<file path="src/rtl/sys_debug_monitor.sv">
// sys_debug_monitor
//   Drives a debug LED bank from one of NUM_CH channel words. There are three
//   display modes: live (a selected channel), snapshot (a frozen copy of all
//   channels) and auto-scan (each channel in turn). A free-running heartbeat
//   output is also generated.
//
// Ports
//   clk            : single clock; all state changes on its rising edge
//   SYS_reset      : asynchronous active-high reset
//   ch_data        : channel k at bits [k*DATA_W +: DATA_W]
//   SYS_output_sel : manual channel select (live / snapshot)
//   mode           : 00 live, 01 snapshot, 10 auto-scan, 11 live
//   snap_req       : capture request; captures on its rising edge only
//   SYS_leds       : displayed word, registered
//   cur_ch         : index of the channel shown on SYS_leds, registered
//   snap_valid     : set once at least one snapshot has been captured
//   CLK_led        : heartbeat that toggles every CLK_DIV cycles
//
// Auto-scan states
//   state   | meaning
//   IDLE    | not in auto-scan; index and dwell counter held at 0
//   DWELL   | showing channel scan_idx; scan_cnt counts the dwell cycles
//   ADVANCE | first cycle on a new index; counts like DWELL
module sys_debug_monitor #(
  parameter int NUM_CH   = 8,
  parameter int DATA_W   = 32,
  parameter int LED_W    = 27,
  parameter int SCAN_CYC = 50000000,
  parameter int CLK_DIV  = 25000000,
  localparam int SEL_W   = ($clog2(NUM_CH) > 1) ? $clog2(NUM_CH) : 1
) (
  input  logic                     clk,
  input  logic                     SYS_reset,
  input  logic [NUM_CH*DATA_W-1:0] ch_data,
  input  logic [SEL_W-1:0]         SYS_output_sel,
  input  logic [1:0]               mode,
  input  logic                     snap_req,
  output logic [LED_W-1:0]         SYS_leds,
  output logic [SEL_W-1:0]         cur_ch,
  output logic                     snap_valid,
  output logic                     CLK_led
);

  localparam int SCAN_W = (SCAN_CYC > 1) ? $clog2(SCAN_CYC) : 1;
  localparam int HB_W   = (CLK_DIV > 1) ? $clog2(CLK_DIV) : 1;

  typedef enum logic [1:0] {
    IDLE    = 2'd0,
    DWELL   = 2'd1,
    ADVANCE = 2'd2
  } scan_state_t;

  logic [DATA_W-1:0] ch_arr [NUM_CH];
  logic [DATA_W-1:0] shadow [NUM_CH];

  scan_state_t       state;
  logic [SEL_W-1:0]  scan_idx;
  logic [SEL_W-1:0]  idx_inc;
  logic [SCAN_W-1:0] scan_cnt;
  logic              scan_at_tc;
  logic [HB_W-1:0]   hb_cnt;
  logic              snap_q;
  logic              capture;
  logic              sel_ok;

  for (genvar k = 0; k < NUM_CH; k++) begin : g_ch
    assign ch_arr[k] = ch_data[k*DATA_W +: DATA_W];
  end

  // Truncates when DATA_W >= LED_W, zero-extends otherwise.
  function automatic logic [LED_W-1:0] to_led(input logic [DATA_W-1:0] d);
    return LED_W'(d);
  endfunction

  assign capture    = snap_req & ~snap_q;
  // Selects past the last channel (non-power-of-2 NUM_CH) show a blank word.
  assign sel_ok     = (int'(SYS_output_sel) < NUM_CH);
  assign scan_at_tc = (scan_cnt == SCAN_W'(SCAN_CYC - 1));
  assign idx_inc    = (scan_idx == SEL_W'(NUM_CH - 1)) ? '0 : scan_idx + SEL_W'(1);

  // The shadow bank is left unreset: nothing reads it until snap_valid is set.
  always_ff @(posedge clk) begin
    if (capture) shadow <= ch_arr;
  end

  always_ff @(posedge clk or posedge SYS_reset) begin
    if (SYS_reset) begin
      state      <= IDLE;
      scan_idx   <= '0;
      scan_cnt   <= '0;
      snap_q     <= 1'b0;
      snap_valid <= 1'b0;
      cur_ch     <= '0;
      SYS_leds   <= '0;
    end else begin
      snap_q <= snap_req;
      if (capture) snap_valid <= 1'b1;

      if (mode == 2'b10) begin
        case (state)
          IDLE: begin
            state    <= DWELL;
            scan_idx <= '0;
            scan_cnt <= '0;
            cur_ch   <= '0;
            SYS_leds <= to_led(ch_arr[0]);
          end
          default: begin
            // The step to the next index happens on the terminal-count edge,
            // so each index is displayed for exactly SCAN_CYC cycles.
            if (scan_at_tc) begin
              state    <= ADVANCE;
              scan_idx <= idx_inc;
              scan_cnt <= '0;
              cur_ch   <= idx_inc;
              SYS_leds <= to_led(ch_arr[idx_inc]);
            end else begin
              state    <= DWELL;
              scan_cnt <= scan_cnt + SCAN_W'(1);
              cur_ch   <= scan_idx;
              SYS_leds <= to_led(ch_arr[scan_idx]);
            end
          end
        endcase
      end else begin
        state    <= IDLE;
        scan_idx <= '0;
        scan_cnt <= '0;
        cur_ch   <= SYS_output_sel;
        if (!sel_ok)
          SYS_leds <= '0;
        else if (mode == 2'b01)
          // Reads the registered snap_valid and shadow, so a capture landing
          // on this edge shows up one cycle later.
          SYS_leds <= snap_valid ? to_led(shadow[SYS_output_sel]) : '0;
        else
          SYS_leds <= to_led(ch_arr[SYS_output_sel]);
      end
    end
  end

  always_ff @(posedge clk or posedge SYS_reset) begin
    if (SYS_reset) begin
      hb_cnt  <= '0;
      CLK_led <= 1'b0;
    end else if (hb_cnt == HB_W'(CLK_DIV - 1)) begin
      hb_cnt  <= '0;
      CLK_led <= ~CLK_led;
    end else begin
      hb_cnt  <= hb_cnt + HB_W'(1);
    end
  end

endmodule

</file>
<file path="config.mk">
export PLATFORM = ihp-sg13g2
export DESIGN_NAME = sys_debug_monitor
export DESIGN_NICKNAME = d
export VERILOG_FILES = /design/src/rtl/sys_debug_monitor.sv
export SDC_FILE = /design/constraint.sdc
export NUM_CORES = 1
export LEC_CHECK = 0
export BUFFER_PORTS_ARGS = -buffer_cell sg13g2_buf_2
export CAP_MARGIN = 30
export CORE_MARGIN = 25
export CORE_UTILIZATION = 50
export CTS_CLUSTER_SIZE = 4
export DETAILED_ROUTE_END_ITERATION = 7
export GPL_ROUTABILITY_DRIVEN = 0
export PLACE_DENSITY = 0.76
export SLEW_MARGIN = 0
export SYNTH_ARGS = -nofsm -noshare
export SYNTH_HDL_FRONTEND = slang
export SYNTH_SLANG_ARGS = --single-unit
export TNS_END_PERCENT = 10
</file>
<file path="constraint.sdc">
create_clock -name clk -period 2.6 [get_ports clk]
set_input_delay 0.26 -clock clk [delete_from_list [all_inputs] [get_ports clk]]
set_output_delay 0.26 -clock clk [all_outputs]
set_load 0.02 [all_outputs]
</file>
==> results.sh, run 1 <==
export IMPL_tritoncts="built"
export IMPL_drv_fanout=1
export IMPL_route_metal3_wl_um=33800
export IMPL_overflow=0
export IMPL_max_cap_viol_count=0
export IMPL_grt_setup_unrepaired="no"
export IMPL_post_cts_setup_buffer_count=0
export IMPL_path_clk_slew_ps=20
export IMPL_ys_flop_type="dfrbpq_1"
export IMPL_fin_setup_tns_ps=0
export IMPL_start_util_pct=51.0
export IMPL_vias_per_cell=6.92
export IMPL_final_util_pct=63.1
export IMPL_dr_wl_metal4_um=3210
export IMPL_worst_path_max_fanout=8
export IMPL_grt_pass1_wl_um=117000
export IMPL_cp_top_family="buffers and inverters"
export IMPL_metal2Wirelength_um=41800
export IMPL_final_layout_size_suffix_gt1_share_pct=19.0
export IMPL_wl_per_cell_um=39.3
export IMPL_fin_skew_ps=9.74
export IMPL_clock_path_buffers=3
export IMPL_grt_pass1_vias=14800
export IMPL_worst_slew_pin_slew_ps=439
export IMPL_crit_chain="buf_1, buf_1, buf_1, mux4_1, mux4_1, nand2_1, a22oi_1"
export IMPL_dr_pass1_iters=4
export IMPL_status="finished, violations left"
export IMPL_die_area_um2=96800
export IMPL_critPathKind="flop to flop"
export IMPL_crit_buf_inv=3
export IMPL_coreArea_um2=66900
export IMPL_highest_layer="Metal5"
export IMPL_antenna_found_initial=0
export IMPL_path_common_cell="buf_1"
export IMPL_io_buffers=255
export IMPL_grtUsageTotal_pct=10.5
export IMPL_crit_path_max_incr_delay_ps=330
export IMPL_insertion_delay_ps=410
export IMPL_yosysSeqAreaShare_pct=43.8
export IMPL_yosysWarnings=1
export IMPL_wl_um=78900
export IMPL_cts_root_buf="buf_8"
export IMPL_tap_cells=0
export IMPL_power_density_nw_per_um2=378
export IMPL_endpoint_kind="flop"
export IMPL_cts_inserted_buffers=94
export IMPL_max_freq_ghz=0.517
export IMPL_ant_nets=0
export IMPL_area_growth_pct=23.8
export IMPL_synth_area_um2=34100
export IMPL_cp_start_kind="flop"
export IMPL_drt_iter0_drc=890
export IMPL_syn_inst=1428
export IMPL_synth_seq_cells=305
export IMPL_max_slew_margin_pct=82.5
export IMPL_rows=68
export IMPL_diodes=0
export IMPL_yosysUniqueCellTypes=38
export IMPL_drcViolationCount=0
export IMPL_slew_viol_final=0
export IMPL_fin_crit_sh_pct=74.4
export IMPL_dp_hpwl_um=61400
export IMPL_vdd_drop_max_uv=5440
export IMPL_hold_viol_final=0
export IMPL_min_period_ps=1930
export IMPL_nets=2270
export IMPL_crit_required_ps=2880
export IMPL_violations="max-fanout violations"
export IMPL_setup_viol=0
export IMPL_num_vias=13900
export IMPL_syn_area_per_cell_um2=23.9
export IMPL_hold_class="input pin to flop"
export IMPL_slowest_stage="buf_1"
export IMPL_grt_start_max_net_pins=17
export IMPL_die_h_um=311
export IMPL_p_leak_nw=1900
export IMPL_cts_sinks=305
export IMPL_io_pins=296
export IMPL_cp_data_arrival_time_ps=2210
export IMPL_htree_levels=4
export IMPL_dieWidth_um=311
==> flip-flops by register name, summed over array words and instances, names as in the netlist <==
| register | count |
|---|---|
| shadow | 216 |
| SYS_leds | 27 |
| scan_cnt | 26 |
| hb_cnt | 25 |
| cur_ch | 3 |
| scan_idx | 3 |
| state | 2 |
| CLK_led | 1 |
| snap_q | 1 |
| snap_valid | 1 |
==> metal layers <==
metal   up-vias  GRT usage [%]
Metal1     6805              -
Metal5        -              0
Metal4        6          0.514
Metal3      425           16.2
Metal2     6671           26.2
==> cells in the final DEF, fill, tap and decap left out, types with 7 or more instances in the layout <==
master      n
buf_16     96
nor3_1      7
a22oi_1    51
nand4_1    11
xor2_1     31
mux2_1    275
a221oi_1    7
nand2b_1   22
o21ai_1    27
and2_1      7
nor2_1     82
buf_2     268
xnor2_1    21
tiehi     216
nand3_1    24
buf_1     171
nand2_1    79
mux4_1    216
dfrbpq_1  305
a21oi_1    34
inv_1      17
nor2_2      7
==> final timing paths <==
path / startpoint / to / slack, ps / depth (start not counted)
worst min-delay path: ch_data[49] / shadow[209]$_DFFE_PP_ / 70 / 2
worst max register to register: scan_idx[1]$_DFF_PP0_ / SYS_leds[2]$_DFF_PP0_ / 670 / 7
worst min register to register: CLK_led$_DFFE_PP0P_ / CLK_led$_DFFE_PP0P_ / 270 / 1
min in group asynchronous: SYS_reset / hb_cnt[17]$_DFF_PP0_ / 110 / 2
max in group asynchronous: SYS_reset / SYS_leds[17]$_DFF_PP0_ / 1740 / 5
worst max-delay path: scan_idx[1]$_DFF_PP0_ / SYS_leds[2]$_DFF_PP0_ / 670 / 7
==> where the power goes <==
part	switching, mW	internal (mW)	total, mW
Clock	1.97	5.37	7.34
Combinational	0.633	0.831	1.46
Sequential	0.201	6.94	7.15
==> cell usage after synthesis (11+ instances only) <==
| cell | n | area [µm²] |
|---|---|---|
| buf_1 | 104 | 755 |
| a21oi_1 | 34 | 308 |
| inv_1 | 16 | 87.1 |
| nand2_1 | 79 | 573 |
| nand4_1 | 11 | 120 |
| dfrbpq_1 | 305 | 14900 |
| o21ai_1 | 27 | 245 |
| nand2b_1 | 22 | 200 |
| xnor2_1 | 21 | 305 |
| mux2_1 | 275 | 4990 |
| buf_2 | 53 | 481 |
| buf_4 | 11 | 160 |
| a22oi_1 | 51 | 553 |
| nand3_1 | 24 | 218 |
| mux4_1 | 216 | 8230 |
| xor2_1 | 31 | 450 |
| nor2_1 | 82 | 595 |
==> logic make-up after synthesis <==
kind of cell / after synthesis / share of synthesized area (%)
multiplexers: 491 / 38.8
other: 1 / 0.0213
buffers and inverters: 192 / 4.92
XOR/XNOR: 52 / 2.22
flip-flops: 305 / 43.8
AO/OA/AOI/OAI: 124 / 3.74
AND/OR/NAND/NOR: 263 / 6.46
==> stage by stage <==
step           cell area (µm²)  hold WS, ps  power (mW)  setup slack, ps  instances
2_1_floorplan            35600          260        8.10              594       1643
3_5_place_dp             37800          268        8.62              692       1909
4_1_cts                  42200         17.2        16.0              670       2009
6_report                 42200         67.1        16.0              666       2009
3_3_place_gp             37800          269        8.57              709       1909
5_1_grt                  42200         12.5        16.4              575       2009
==> timing repair <==
action | in CTS | in global routing
hold buffers | 1 | 0
hold endpoints to repair | 1 | 0
gates resized for setup | 0 | 0
==> layout make-up <==
cell class,instances,area [µm²]
clock buffer,97,4380
clock inverter,2,12.7
fill,3048,24700
inverter,17,94.3
multi-input combinational,930,17500
sequential,305,14900
tie,216,1570
timing repair buffer,442,3730
No activity file was read; power rests on OpenSTA's default activity.
==> run 2: changes to the inputs <==
PLACE_DENSITY = 0.79   (was 0.76)
clock period = 1.77 ns   (was 2.6 ns; I/O delays follow)
==> run 2 against run 1 <==
Net effect: the flow still finishes with violations (max-fanout violations); hold slack worse by 37 ps; critical path depth increased by 1; worst setup slack lost 540 ps; die area stayed put; non-clock buffer count rose by 233; sequential power grew 47%; sequential share of layout area shrank 3.0 points; wire length rose by 14%; combinational power up 74%; first-iteration DRC count up 25%; register-to-register slack got worse by 540 ps; sequential cell count is the same; critical endpoint is now SYS_leds[9]$_DFF_PP0_; highest routed layer unchanged.
==> results.sh, run 2 (same netlist as run 1, synthesis figures left out) <==
export IMPL_insertion_delay_ps=410
export IMPL_cts_inserted_buffers=94
export IMPL_stdcell_area_um2=46100
export IMPL_start_util_pct=51.0
export IMPL_max_cap_viol_count=0
export IMPL_slew_viol_final=0
export IMPL_crit_path_max_incr_delay_ps=260
export IMPL_post_cts_setup_buffer_count=0
export IMPL_cp_startpoint="scan_idx[1]$_DFF_PP0_"
export IMPL_ant_nets=0
export IMPL_grt_setup_unrepaired="no"
export IMPL_whs_ps=30.4
export IMPL_largest_reg_flops=216
export IMPL_drt_iter0_drc=1113
export IMPL_worstHoldStart="ch_data[54]"
export IMPL_htree_levels=4
export IMPL_cts_hold_buf=210
export IMPL_dp_cells=1931
export IMPL_reg2reg_from="scan_idx[1]$_DFF_PP0_"
export IMPL_hold_viol_final=0
export IMPL_grtUsageTotal_pct=11.8
export IMPL_min_period_ps=1650
export IMPL_worst_slew_pin_slew_ps=376
export IMPL_critPathKind="flop to flop"
export IMPL_final_layout_size_suffix_gt1_share_pct=19.3
export IMPL_wl_per_cell_um=40.0
export IMPL_area_growth_pct=35.2
export IMPL_endpoint_kind="flop"
export IMPL_power_mw=23.9
export IMPL_rows=68
export IMPL_grt_start_max_net_pins=17
export IMPL_grt_pass1_wl_um=130000
export IMPL_die_area_um2=96800
export IMPL_max_freq_ghz=0.608
export IMPL_path_clk_slew_ps=20
export IMPL_power_density_nw_per_um2=519
export IMPL_hold_class="input pin to flop"
export IMPL_final_util_pct=68.9
export IMPL_cts_root_buf="buf_8"
export IMPL_dpl_cell_area_um2=38200
export IMPL_multi_input_area_um2=17500
export IMPL_setup_viol=0
export IMPL_top_register="shadow"
export IMPL_wl_um=89600
export IMPL_violations="max-fanout violations"
export IMPL_crit_required_ps=2050
export IMPL_final_common_cell="dfrbpq_1"
export IMPL_slowest_stage="mux4_1"
export IMPL_tritoncts="built"
export IMPL_cts_sinks=305
export IMPL_fin_skew_ps=14.6
export IMPL_coreArea_um2=66900
export IMPL_cp_start_kind="flop"
export IMPL_fin_ws_ps=124
export IMPL_dieWidth_um=311
export IMPL_vias_per_cell=6.95
export IMPL_antenna_found_initial=0
export IMPL_p_leak_nw=1770
export IMPL_dp_hpwl_um=62300
export IMPL_io_buffers=255
export IMPL_tap_cells=0
export IMPL_nets=2503
export IMPL_worst_path_max_fanout=8
export IMPL_post_cts_resized=0
export IMPL_overflow=0
export IMPL_die_h_um=311
export IMPL_register_area_um2=14900
export IMPL_num_vias=15600
export IMPL_diodes=0
export IMPL_grt_pass1_vias=16100
export IMPL_drcViolationCount=0
export IMPL_clock_path_buffers=3
export IMPL_cp_data_arrival_time_ps=1920
export IMPL_status="finished, violations left"
export IMPL_max_slew_margin_pct=85.0
export IMPL_dr_pass1_iters=5
export IMPL_io_pins=296
export IMPL_top_regs="shadow x216, SYS_leds x27, scan_cnt x26"
export IMPL_fill_cells=2654
export IMPL_fin_crit_sh_pct=93.0
export IMPL_layout_common_cells="dfrbpq_1 (305), buf_2 (299), mux2_1 (275), mux4_1 (216), tiehi (216)"
export IMPL_vdd_drop_max_uv=7130
export IMPL_fin_setup_tns_ps=0
export IMPL_dp_slack_ps=132
export IMPL_fin_cells=2242
export IMPL_drv_fanout=1
export IMPL_crit_chain="nand2_1, xnor2_1, buf_2, buf_2, mux4_1, mux4_1, nand2_1, a22oi_1"
[run 2: layout make-up]
class | instances | share of cell area (%)
Multi-Input combinational cell | 930 | 37.9
Sequential cell | 305 | 32.4
Timing Repair Buffer | 675 | 16.6
Clock buffer | 97 | 9.50
Tie cell | 216 | 3.40
Inverter | 17 | 0.209
Clock inverter | 2 | 0.0276
[run 2: routing by layer]
metal	routed length, µm	global-route usage [%]	vias up
Metal5	68	0	-
Metal4	7250	1.65	14
Metal3	36400	17.0	770
Metal2	45900	29.9	7500
Metal1	-	-	7292
[run 2: worst max-delay path, delay by kind of cell (launching register included)]
family / cells / cell delay, ps
AO/OA/AOI/OAI: 1 / 60
XOR/XNOR: 1 / 170
multiplexers: 2 / 440
buffers and inverters: 2 / 400
flip-flops: 1 / 240
AND/OR/NAND/NOR: 2 / 210
[run 2: path summary, 6_finish.rpt]
path | endpoint | slack, ps | cells past startpoint
setup / recovery | SYS_leds[9]$_DFF_PP0_ | 120 | 8
hold / removal | shadow[214]$_DFFE_PP_ | 30 | 2
setup reg to reg | SYS_leds[9]$_DFF_PP0_ | 120 | 8
hold reg to reg | CLK_led$_DFFE_PP0P_ | 280 | 1
max in group asynchronous | scan_cnt[11]$_DFF_PP0_ | 820 | 6
min in group asynchronous | hb_cnt[19]$_DFF_PP0_ | 380 | 3
[run 2: power by group]
part	total, mW	internal [mW]	switching, mW
Clock	10.9	7.89	2.97
Sequential	10.5	10.2	0.309
Combinational	2.54	1.49	1.05
Total	23.9	19.6	4.33
